## config.mk

```make
export PLATFORM = asap7
export DESIGN_NAME = xnor_gate_flat
export DESIGN_NICKNAME = d
export VERILOG_FILES = /design/src/rtl/xnor_gate_if.sv /design/src/rtl/xnor_gate.sv /design/src/flat_wrapper.sv
export SDC_FILE = /design/constraint.sdc
export NUM_CORES = 1
export LEC_CHECK = 0
export BUFFER_PORTS_ARGS = -buffer_cell BUFx2_ASAP7_75t_R
export CAP_MARGIN = 20
export CORE_AREA = 1 1 5.1 5.3
export CORNER = TC
export DETAILED_ROUTE_END_ITERATION = 12
export DIE_AREA = 0 0 6.1 6.3
export GPL_ROUTABILITY_DRIVEN = 0
export SLEW_MARGIN = 40
export SYNTH_ARGS = -nofsm -noshare
export SYNTH_HDL_FRONTEND = slang
export SYNTH_SLANG_ARGS = --single-unit
```

## constraint.sdc

```tcl
# times in ps, capacitances in fF
create_clock -name clk -period 250 [get_ports clk]
set_clock_uncertainty 5 [all_clocks]
set_input_delay 50 -clock clk [delete_from_list [all_inputs] [get_ports clk]]
set_output_delay 50 -clock clk [all_outputs]
set_load 2 [all_outputs]
```

## src/rtl/xnor_gate_if.sv

```systemverilog
// xnor_gate_if: operand/control and result bundle for xnor_gate.
// The master drives operands and controls. The slave (xnor_gate) drives all results.
interface xnor_gate_if #(
   parameter int WIDTH = 1
);
   localparam int CNT_W = $clog2(WIDTH + 1);

   logic [WIDTH-1:0] a;
   logic [WIDTH-1:0] b;
   logic             in_valid;
   logic             clr;
   logic [WIDTH-1:0] y;
   logic [WIDTH-1:0] y_q;
   logic             out_valid;
   logic             eq_q;
   logic [CNT_W-1:0] match_cnt_q;
   logic             mismatch_seen;
   logic             parity_q;

   modport master (
      output a, b, in_valid, clr,
      input  y, y_q, out_valid, eq_q, match_cnt_q, mismatch_seen, parity_q
   );

   modport slave (
      input  a, b, in_valid, clr,
      output y, y_q, out_valid, eq_q, match_cnt_q, mismatch_seen, parity_q
   );
endinterface

```

## src/rtl/xnor_gate.sv

```systemverilog
// xnor_gate: bitwise XNOR with a combinational path and a registered, valid-qualified path with match statistics.
// Define XNOR_GATE_PARITY_EN to build the registered parity output; otherwise parity_q is tied to 0.
module xnor_gate #(
   parameter int WIDTH = 1
) (
   input logic        clk,
   input logic        rst_n,
   xnor_gate_if.slave bus
);
   localparam int CNT_W = $clog2(WIDTH + 1);

   logic [WIDTH-1:0] xnor_w;
   logic [CNT_W-1:0] pop_w;
   logic [WIDTH-1:0] y_r;
   logic             ov_r;
   logic             eq_r;
   logic             ms_r;
   logic [CNT_W-1:0] cnt_r;

   assign xnor_w = ~(bus.a ^ bus.b);
   assign bus.y  = xnor_w;

   always_comb begin
      pop_w = '0;
      for (int unsigned i = 0; i < WIDTH; i++) begin
         pop_w = pop_w + CNT_W'(xnor_w[i]);
      end
   end

   // clr outranks in_valid; with neither, only out_valid drops and results hold.
   always_ff @(posedge clk or negedge rst_n) begin
      if (!rst_n) begin
         y_r   <= '0;
         ov_r  <= 1'b0;
         eq_r  <= 1'b0;
         cnt_r <= '0;
         ms_r  <= 1'b0;
      end else if (bus.clr) begin
         y_r   <= '0;
         ov_r  <= 1'b0;
         eq_r  <= 1'b0;
         cnt_r <= '0;
         ms_r  <= 1'b0;
      end else if (bus.in_valid) begin
         y_r   <= xnor_w;
         ov_r  <= 1'b1;
         eq_r  <= &xnor_w;
         cnt_r <= pop_w;
         ms_r  <= ms_r | ~(&xnor_w);
      end else begin
         ov_r  <= 1'b0;
      end
   end

   assign bus.y_q           = y_r;
   assign bus.out_valid     = ov_r;
   assign bus.eq_q          = eq_r;
   assign bus.match_cnt_q   = cnt_r;
   assign bus.mismatch_seen = ms_r;

`ifdef XNOR_GATE_PARITY_EN
   logic par_r;

   always_ff @(posedge clk or negedge rst_n) begin
      if (!rst_n) begin
         par_r <= 1'b0;
      end else if (bus.clr) begin
         par_r <= 1'b0;
      end else if (bus.in_valid) begin
         par_r <= ^xnor_w;
      end
   end

   assign bus.parity_q = par_r;
`else
   assign bus.parity_q = 1'b0;
`endif
endmodule

```

## src/flat_wrapper.sv

```systemverilog
// flat-port wrapper written by rule: the top's interface ports become plain ports
module xnor_gate_flat 
#(
   parameter int WIDTH = 1
)
  (clk, rst_n, bus_a, bus_b, bus_in_valid, bus_clr, bus_y, bus_y_q, bus_out_valid, bus_eq_q, bus_match_cnt_q, bus_mismatch_seen, bus_parity_q);
  xnor_gate_if #(.WIDTH(WIDTH)) bus_i ();
  input logic clk;
  input logic rst_n;
  input wire logic [$bits(bus_i.a)-1:0] bus_a;
  input wire logic [$bits(bus_i.b)-1:0] bus_b;
  input wire logic [$bits(bus_i.in_valid)-1:0] bus_in_valid;
  input wire logic [$bits(bus_i.clr)-1:0] bus_clr;
  output wire logic [$bits(bus_i.y)-1:0] bus_y;
  output wire logic [$bits(bus_i.y_q)-1:0] bus_y_q;
  output wire logic [$bits(bus_i.out_valid)-1:0] bus_out_valid;
  output wire logic [$bits(bus_i.eq_q)-1:0] bus_eq_q;
  output wire logic [$bits(bus_i.match_cnt_q)-1:0] bus_match_cnt_q;
  output wire logic [$bits(bus_i.mismatch_seen)-1:0] bus_mismatch_seen;
  output wire logic [$bits(bus_i.parity_q)-1:0] bus_parity_q;
  assign bus_i.a = bus_a;
  assign bus_i.b = bus_b;
  assign bus_i.in_valid = bus_in_valid;
  assign bus_i.clr = bus_clr;
  assign bus_y = bus_i.y;
  assign bus_y_q = bus_i.y_q;
  assign bus_out_valid = bus_i.out_valid;
  assign bus_eq_q = bus_i.eq_q;
  assign bus_match_cnt_q = bus_i.match_cnt_q;
  assign bus_mismatch_seen = bus_i.mismatch_seen;
  assign bus_parity_q = bus_i.parity_q;
  xnor_gate #(.WIDTH(WIDTH)) u_core (.clk(clk), .rst_n(rst_n), .bus(bus_i));
endmodule
```

* Word-level counts from Yosys, hierarchy flattened
Cells that the tools add are included.
** Cells by class
- Bitwise logic cells :: 3
- Mux-type cells :: 6
- Reduce and logical (&&, ||, !) cells :: 1
** Operator list (count)
- two-way mux 1 bit :: 6
- nonzero test 2 bit :: 1
- NOT 1 bit :: 1
- bitwise OR 1 bit :: 1
- XOR 1 bit :: 1
** Storage, ports and cells
- Register bits after elaboration :: 3
- Output and inout port bits :: 7
- Logic and storage cells :: 13
- Bits of input ports :: 6

* Longest topological paths before layout
Gate-level depths: netlist of run 1.
- Depth after elaboration :: 4
- Depth in mapped cells :: 3

* Least setup slack after synthesis of run 1
Ideal clock, no wire load.
- Path type :: register -> output
- Start :: register, netlist name u_core.bus.eq_q
- End :: output bus_match_cnt_q
- Arrival time :: 112.6 ps
- Stages on the path, launching flop included :: 3
- Path slack :: 82.4 ps
- Path through :: DFFASRHQNx1 > INVx1 > BUFx2
** RTL lines
- end, declared :: RTL line flat_wrapper.sv:18 : output wire logic [$bits(bus_i.match_cnt_q)-1:0] bus_match_cnt_q;

==> results_dict.tcl, run 1 <==
set metrics [dict create \
    drt-total-wl_um 45 \
    via_per_inst 2.83 \
    clk_pin_slew_worst_paths_ps 9 \
    hpwlAfterDp_um 41.3 \
    drc_errors 0 \
    cts_tree "done" \
    grt_pass1_wl_um 80 \
    yosys-top-cells-area "DFFASRHQNx1, AO31x2, BUFx2" \
    htreeDepth 1 \
    n_fill_cell 100 \
    route.m4.wl_um 15 \
    critPathRequiredTime_ps 195 \
    setup.worst_path.end_class "output port" \
    num_antenna_cells 0 \
    antenna_violating_nets_post_route 0 \
    powerDensity_nw_per_um2 10000 \
    critPathLaunch "u_core.bus.eq_q" \
    highest_layer "M5" \
    dp_slack_ps 64.9 \
    design_area_um2 4.59 \
    drt_pass1_iterations 2 \
    grt_max_degree 5 \
    seq_area_frac_synth_pct 42.4 \
    cp_max_fo 3 \
    synthArstFlopShare_pct 100 \
    drt_iter0_drc 1 \
    yosysUniqueCellTypes 11 \
    clkLatencyLatePin_ps 34 \
    portBuffers 11 \
    post-synth-top-count-cell "INVx1" \
    setup_viol 0 \
    fin_crit_sh_pct 79.4 \
    initial_core_util_pct 16.4 \
    synth_area_um2 2.68 \
    tightest_slew_ps 37.9 \
    wire_per_inst_um 0.703 \
    rows 15 \
    chipHeight_um 6.30 \
    p_leak_nw 2.54 \
    synth-main-ff-cell "DFFASRHQNx1" \
    setup_slack_ps 51.6 \
    cp.arrival_ps 143 \
    root_buffer "BUFx2" \
    num_vias 181 \
    yosysTopAreaCell "DFFASRHQNx1" \
    drv_cap 0 \
    slew_headroom_pct 88.2 \
    grt_pass1_vias 213 \
    place_area_um2 4.23 \
    dieArea_um2 38.4 \
    cp-start-kind "flip-flop" \
    nets 41 \
    drive_gt1_share_pct 58.8 \
    ios 13 \
    yosysWarnings 1 \
    min_period_ps 198 \
    core_um2 16.4 \
    seq_area_um2 1.14 \
    status "finished, final reports clean" \
    peakVddDrop_mv 1.01 \
    cts_buffers 3 \
    clock_path_buffers 2 \
    yosys.area.top_type_share_pct 42.4 \
    fmax_mhz 5040 \
    wl_m2_um 11 \
    setup_tns_ps 0 \
    grt_overflow 0 \
    synthCells 19 \
    worstSetupPathType "flip-flop to output port" \
    slew_violations 0 \
    synthTopCellsByCount "INVx1, BUFx2, DFFASRHQNx1, AO31x2" \
    synth-seq-cells 3 \
    clock-sinks 3 \
    syn2layout_area_growth_pct 71.2 \
    r2r_setup_slack_ps 121 \
    die_w_um 6.10 \
    avgSynthCellArea_um2 0.141 \
    hold_viol 0 \
    multi_input_area_um2 0.977 \
    gr-usage-all-layers_pct 2.04 \
    holdCritPathClass "input pin to asynchronous set/reset pin" \
    m3_length_um 14 \
    rsz0062_at_grt "no" \
    reg2reg_from "u_core.bus.eq_q" \
]
==> path summary, 6_finish.rpt <==
check | to | cells after the start
setup reg to reg | u_core.bus.eq_q | 2
hold / removal | u_core.bus.eq_q | 2
max in group asynchronous | u_core.bus.out_valid | 2
setup / recovery | bus_y_q | 2
min in group clk | u_core.bus.mismatch_seen | 3
hold reg to reg | u_core.bus.eq_q | 2
==> placed cells by master (no fill, tap or decap), drive strengths merged <==
master	n
DFFASRHQN	3
AND2	1
NOR3	1
BUF	16
TIELO	1
TIEHI	3
XOR2	1
AO31	2
INV	5
NOR2	1
==> flip-flops by register name (all words and copies together) (netlist names) <==
register,count
u_core.bus.eq_q,1
u_core.bus.mismatch_seen,1
u_core.bus.out_valid,1
==> critical path: stages (launching register included) <==
cell and delay [ps]:
DFFASRHQNx1 64, INVx1 20, BUFx2 25
==> cell type report <==
cell class	instances	area share (%)
multi-input combinational	6	21.3
clock buffer	4	6.35
inverter	5	5.71
tap	30	19.0
tie	4	3.81
timing repair buffer	12	19.0
sequential	3	24.8
==> cells by family (layout without fill, tap and decap cells) <==
family | Yosys count | count (layout) | synth area share, %
and+or+nand+nor | 3 | 3 | 12.5
AOI/OAI and AO/OA | 2 | 2 | 17.4
xor gates and xnor gates | 1 | 1 | 6.52
buffers and inverters | 8 | 21 | 17.9
DFF | 3 | 3 | 42.4
other | 2 | 4 | 3.26
==> layer usage <==
metal / global-route usage (%) / vias to the layer above
M6: 0 / 0
M7: 0 / -
M2: 2.78 / 81
M3: 2.20 / 20
M5: 2.29 / 0
M1: - / 75
M4: 3.56 / 5
==> power by group <==
| group | total [mW] | switching [mW] | leakage, nW | internal, mW |
|---|---|---|---|---|
| sequential | 0.0119 | 0.000735 | 0.476 | 0.0112 |
| clock | 0.0230 | 0.00707 | 0.273 | 0.0159 |
| combinational | 0.0110 | 0.00594 | 1.79 | 0.00510 |
| total | 0.0459 | 0.0137 | 2.54 | 0.0322 |
==> per-stage QoR <==
stage               utilization, %  hold slack [ps]  power (mW)  std cells
finish                        28.0             17.0      0.0459         64
floorplan                        -             23.8      0.0188         21
global route                  28.0             15.9      0.0491         64
detailed placement            25.8             38.6      0.0230         59
CTS                           27.6             1.02      0.0463         63
global placement              25.8             38.6      0.0229         59
==> timing repair <==
action                    4_1_cts  5_1_grt
gates resized for setup         0        0
hold endpoints to repair        0        3
setup buffers                   0        0
hold buffers                    0        1
No activity file was read; power rests on OpenSTA's default activity.
==> run 2, diff against run 1 <==
--- a/config.mk
+++ b/config.mk
@@ -5,6 +5,7 @@
 export SDC_FILE = /design/constraint.sdc
 export NUM_CORES = 1
 export LEC_CHECK = 0
+export ABC_AREA = 1
 export BUFFER_PORTS_ARGS = -buffer_cell BUFx2_ASAP7_75t_R
 export CAP_MARGIN = 20
 export CORE_AREA = 1 1 5.1 5.3
==> constraint.sdc (replaced) <==
# times in ps, capacitances in fF
create_clock -name clk -period 180 [get_ports clk]
set_clock_uncertainty 5 [all_clocks]
set_input_delay 36 -clock clk [delete_from_list [all_inputs] [get_ports clk]]
set_output_delay 36 -clock clk [all_outputs]
set_load 2 [all_outputs]
==> run 2 against run 1 <==
Net effect:
- sequential share of layout area is 0.81 points higher
- register-to-register slack worse by 65 ps
- first-iteration DRC count down 100%
- critical endpoint is now bus_eq_q
- critical path type unchanged
- core utilization shrank 0.89 points
- die area stayed put
- sequential cell count did not move
- synthesized area is 6.0% lower
- largest cell class unchanged
==> results_dict.tcl, run 2 <==
set metrics [dict create \
    clock_path_buffers 2 \
    clock_power_share_pct 50.1 \
    n_fill_cell 93 \
    final_cell_mix "BUFx2, INVx1, DFFASRHQNx1, TIEHIx1" \
    cp-start-kind "flip-flop" \
    grt_pass1_vias 225 \
    cts_tree "done" \
    htreeDepth 1 \
    setup_viol 0 \
    drive_gt1_share_pct 51.4 \
    cp_max_fo 4 \
    fin_total_pwr_mw 0.0636 \
    drt_pass1_iterations 1 \
    portBuffers 11 \
    avgSynthCellArea_um2 0.126 \
    post-synth-top-count-cell "INVx1" \
    hpwlAfterDp_um 40.9 \
    tightest_slew_ps 34.3 \
    yosysUniqueCellTypes 10 \
    initial_core_util_pct 15.4 \
    num_antenna_cells 0 \
    yosys.area.top_type_share_pct 45.1 \
    dp_cells 60 \
    clock-sinks 3 \
    hold_viol 0 \
    yosysTopAreaCell "DFFASRHQNx1" \
    powerDensity_nw_per_um2 14300 \
    drt_iter0_drc 0 \
    post-cts-setup-buffers 0 \
    seq_area_frac_synth_pct 45.1 \
    via_per_inst 2.83 \
    synth-seq-cells 3 \
    p_int_mw 0.0447 \
    root_buffer "BUFx2" \
    setup.worst_path.end_class "output port" \
    final_util_pct 27.1 \
    status "finished, final reports clean" \
    slew_violations 0 \
    critPathRequiredTime_ps 139 \
    synthTopCellsByCount "INVx1, BUFx2, DFFASRHQNx1, NAND2x1, OAI21x1" \
    rsz0062_at_grt "no" \
    ios 13 \
    slew_headroom_pct 89.3 \
    antenna_violating_nets_post_route 0 \
    p_sw_share_pct 29.7 \
    grt_max_degree 5 \
    multi_input_area_um2 0.860 \
    dieArea_um2 38.4 \
    fin_crit_sh_pct 96.2 \
    synth_area_um2 2.52 \
    fmax_mhz 5770 \
    holdCritPathClass "input pin to asynchronous set/reset pin" \
    worstSetupPathType "flip-flop to output port" \
    path_buf_inv 2 \
    gr-usage-all-layers_pct 2.02 \
    p_comb_share_pct 24.4 \
    synth-main-ff-cell "DFFASRHQNx1" \
    cp_top_family "flip-flops" \
    drt-total-wl_um 46 \
    die_w_um 6.10 \
    clkLatencyLatePin_ps 34 \
    core_um2 16.4 \
    yosys-top-cells-area "DFFASRHQNx1, OAI21x1, BUFx2" \
    grt_pass1_wl_um 79 \
    min_period_ps 173 \
    p_seq_share_pct 25.5 \
    layout_commonest_cell "BUFx2" \
    crit_path_cell_trace "INVx2, BUFx2" \
    drc_errors 0 \
    p_leak_nw 2.46 \
    num_vias 184 \
    synthArstFlopShare_pct 100 \
    max_stage_delay_ps 58 \
    seq_area_um2 1.14 \
    setup_tns_ps 0 \
    synthCells 20 \
    syn2layout_area_growth_pct 76.3 \
    critPathSlowestCell "DFFASRHQNx1" \
    drv_cap 0 \
    cp.arrival_ps 132 \
    cts_buffers 3 \
    wire_per_inst_um 0.708 \
    yosysWarnings 1 \
    grt_overflow 0 \
    switchingPower_mw 0.0189 \
    rows 15 \
    clk_pin_slew_worst_paths_ps 9 \
    peakVddDrop_mv 2.26 \
    chipHeight_um 6.30 \
    fin_cells 65 \
    nets 42 \
]
run 2: cell type report:
cell class	count	area share, %
Inverter	5	5.25
Tap cell	30	19.7
Tie cell	4	3.93
Sequential cell	3	25.6
Timing Repair Buffer	12	19.7
Clock buffer	4	6.56
Multi-Input combinational cell	7	19.3
run 2: cells by family after synthesis:
family,Yosys count,synth area share (%)
compound gates,3,13.9
simple gates,2,6.94
xor+xnor,2,13.3
flops,3,45.1
buf+inv,8,17.3
other cells,2,3.47
run 2: worst paths after layout:
path                                     startpoint                  endpoint  slack (ps)  cells past startpoint
min in group clk                       bus_in_valid           u_core.bus.eq_q          14                      2
max                                 u_core.bus.eq_q                  bus_eq_q           7                      2
max reg2reg                         u_core.bus.eq_q           u_core.bus.eq_q          56                      3
max in group asynchronous                     rst_n           u_core.bus.eq_q         152                      2
min                                           rst_n  u_core.bus.mismatch_seen           3                      2
min reg2reg                u_core.bus.mismatch_seen  u_core.bus.mismatch_seen          67                      3
run 2: power groups by stage:
stage	clock network (mW)	registers [mW]	logic, mW
after detailed placement	0	0.0163	0.0153
after CTS	0.0327	0.0161	0.0157
final	0.0319	0.0162	0.0155
after global placement	0	0.0163	0.0153
after floorplan	0	0.0163	0.00969
after global routing	0.0351	0.0163	0.0165
run 2: routing by layer:
| metal | part of all wire (%) | routed length, µm | GRT usage (%) | up-vias |
|---|---|---|---|---|
| M1 | - | - | - | 77 |
| M2 | 24 | 11 | 2.06 | 83 |
| M3 | 30 | 14 | 2.52 | 18 |
| M4 | 30 | 14 | 3.44 | 6 |
| M5 | 11 | 5 | 2.61 | 0 |
| M6 | 0 | 0 | 0 | 0 |
| M7 | 0 | 0 | 0 | - |
run 2: per-stage QoR:
step	worst slack [ps]	hold slack, ps	area (µm²)
2_1_floorplan	34.9	9.84	2.61
3_3_place_gp	35.4	24.6	4.07
3_5_place_dp	35.2	24.8	4.07
4_1_cts	1.25	2.64	4.43
5_1_grt	0.720	1.28	4.45
6_report	6.78	3.41	4.45
run 2: worst reg2reg max path, delay by kind of cell, from the launching register on:
family	cells	stage delay [ps]
flops	1	58
compound gates	2	27
buf+inv	1	17
run 2: repair_timing:
item,CTS,global route
hold endpoints to repair,3,0
hold buffers,1,0
endpoints found under the setup margin,0,3
resized for setup,0,1
==> run 3, diff against run 2 <==
--- a/config.mk
+++ b/config.mk
@@ -5,7 +5,6 @@
 export SDC_FILE = /design/constraint.sdc
 export NUM_CORES = 1
 export LEC_CHECK = 0
-export ABC_AREA = 1
 export BUFFER_PORTS_ARGS = -buffer_cell BUFx2_ASAP7_75t_R
 export CAP_MARGIN = 20
 export CORE_AREA = 1 1 5.1 5.3
==> constraint.sdc (replaced) <==
# times in ps, capacitances in fF
create_clock -name clk -period 180 [get_ports clk]
set_clock_uncertainty 5 [all_clocks]
set_input_delay 18 -clock clk [delete_from_list [all_inputs] [get_ports clk]]
set_output_delay 18 -clock clk [all_outputs]
set_load 2 [all_outputs]
==> run 3 against run 2 <==
Net effect:
- critical path depth did not move
- power rose by 2.0%
- worst hold slack improved by 2.6 ps
- die area did not move
- critical endpoint unchanged
- largest cell class unchanged
- largest power group unchanged
==> results_dict.tcl, run 3 (synthesis results as in run 1) <==
set metrics [dict create \
    fmax_mhz 5920 \
    post-cts-setup-buffers 0 \
    setup_tns_ps 0 \
    clk_pin_slew_worst_paths_ps 9 \
    clock_path_buffers 2 \
    path_buf_inv 2 \
    fin_crit_sh_pct 93.9 \
    antenna_violating_nets_post_route 0 \
    nets 43 \
    design_area_um2 4.74 \
    cp_max_fo 3 \
    drv_cap 0 \
    tightest_slew_ps 37.9 \
    core_um2 16.4 \
    crit_path_cell_trace "INVx1, BUFx2" \
    portBuffers 11 \
    powerDensity_nw_per_um2 13700 \
    wire_per_inst_um 0.697 \
    via_per_inst 2.89 \
    cp_top_family "flip-flops" \
    rsz0062_at_grt "no" \
    multi_input_area_um2 0.977 \
    n_fill_cell 100 \
    hold_viol 0 \
    critPathRequiredTime_ps 157 \
    syn2layout_area_growth_pct 76.6 \
    grt_overflow 0 \
    gr-usage-all-layers_pct 2.14 \
    critPathSlowestCell "DFFASRHQNx1" \
    peakVddDrop_mv 2.04 \
    grt_pass1_vias 228 \
    final_cell_mix "BUFx2, INVx1, DFFASRHQNx1, TIEHIx1, AO31x2" \
    setup_slack_ps 11.1 \
    holdCritPathClass "input pin to flip-flop" \
    cts_buffers 3 \
    clkLatencyLatePin_ps 34 \
    worstSetupPathType "flip-flop to output port" \
    status "finished, final reports clean" \
    ios 13 \
    setup.worst_path.end_class "output port" \
    num_antenna_cells 0 \
    drt_pass1_iterations 1 \
    cp-start-kind "flip-flop" \
    hold_slack_ps 6.03 \
    drt-total-wl_um 46 \
    initial_core_util_pct 16.4 \
    die_w_um 6.10 \
    seq_area_um2 1.14 \
    fin_total_pwr_mw 0.0649 \
    slew_violations 0 \
    grt_pass1_wl_um 81 \
    cts_tree "done" \
    rows 15 \
    num_vias 191 \
    drt_iter0_drc 0 \
    dp_slack_ps 49.2 \
    place_area_um2 4.23 \
    drive_gt1_share_pct 61.1 \
    drc_errors 0 \
    clock-sinks 3 \
    max_stage_delay_ps 66 \
    cp.arrival_ps 146 \
    dieArea_um2 38.4 \
    layout_commonest_cell "BUFx2" \
    min_period_ps 169 \
    slew_headroom_pct 88.2 \
    root_buffer "BUFx2" \
    setup_viol 0 \
    p_leak_nw 2.68 \
    htreeDepth 1 \
    grt_max_degree 5 \
    chipHeight_um 6.30 \
    hpwlAfterDp_um 38.7 \
]
[run 3: changes by cell type in the layout (fill, tap and decap cells not counted), sizes merged]
cell   delta
AND2      +1
OAI21     -2
NOR3      +1
AO31      +2
NAND2     -2
NOR2      +1
AOI21     -1
XNOR2     -1
BUF       +2
[run 3: per-layer routing]
| layer | wire (µm) | up-vias | part of all wire (%) | track usage (%) |
|---|---|---|---|---|
| M7 | 0 | - | 0 | 0 |
| M2 | 14 | 87 | 30 | 2.67 |
| M6 | 0 | 0 | 0 | 0 |
| M4 | 12 | 7 | 26 | 3.10 |
| M3 | 13 | 18 | 28 | 2.60 |
| M1 | - | 79 | - | - |
| M5 | 5 | 0 | 11 | 2.83 |
[run 3: worst paths after layout]
check / startpoint / endpoint / slack (ps) / depth (start not counted)
setup / recovery: u_core.bus.eq_q / bus_eq_q / 11 / 2
hold / removal: bus_clr / u_core.bus.mismatch_seen / 6 / 3
setup reg to reg: u_core.bus.eq_q / u_core.bus.eq_q / 49 / 2
hold reg to reg: u_core.bus.mismatch_seen / u_core.bus.mismatch_seen / 69 / 2
max in group asynchronous: rst_n / u_core.bus.out_valid / 139 / 4
min in group asynchronous: rst_n / u_core.bus.eq_q / 15 / 4
[run 3: per-stage QoR]
stage               cells  utilization, %
floorplan              21               -
finish                 66            28.9
global route           66            28.9
detailed placement     59            25.8
CTS                    65            28.4
global placement       59            25.8
[run 3: timing repair]
action | in CTS | in global routing
endpoints found under the setup margin | 0 | 0
hold buffers | 2 | 1
hold endpoints to repair | 3 | 3
gates resized for setup | 0 | 0
[run 3: area by class of cell]
type / instances / area share (%)
tap: 30 / 18.5
sequential: 3 / 24.0
inverter: 5 / 5.54
clock buffer: 4 / 6.15
tie: 4 / 3.69
timing repair buffer: 14 / 21.5
multi-input combinational: 6 / 20.6
[run 3: power by group]
part / switching, mW / leakage [nW] / internal [mW]
sequential: 0.00111 / 0.476 / 0.0155
clock: 0.0101 / 0.273 / 0.0221
combinational: 0.00840 / 1.93 / 0.00763
[run 3: worst register-to-register path: cells and delay by family (launching register included)]
kind / cells / stage delay (ps)
flip-flops: 1 / 66
AO/OA/AOI/OAI: 1 / 26
AND/OR/NAND/NOR: 1 / 17
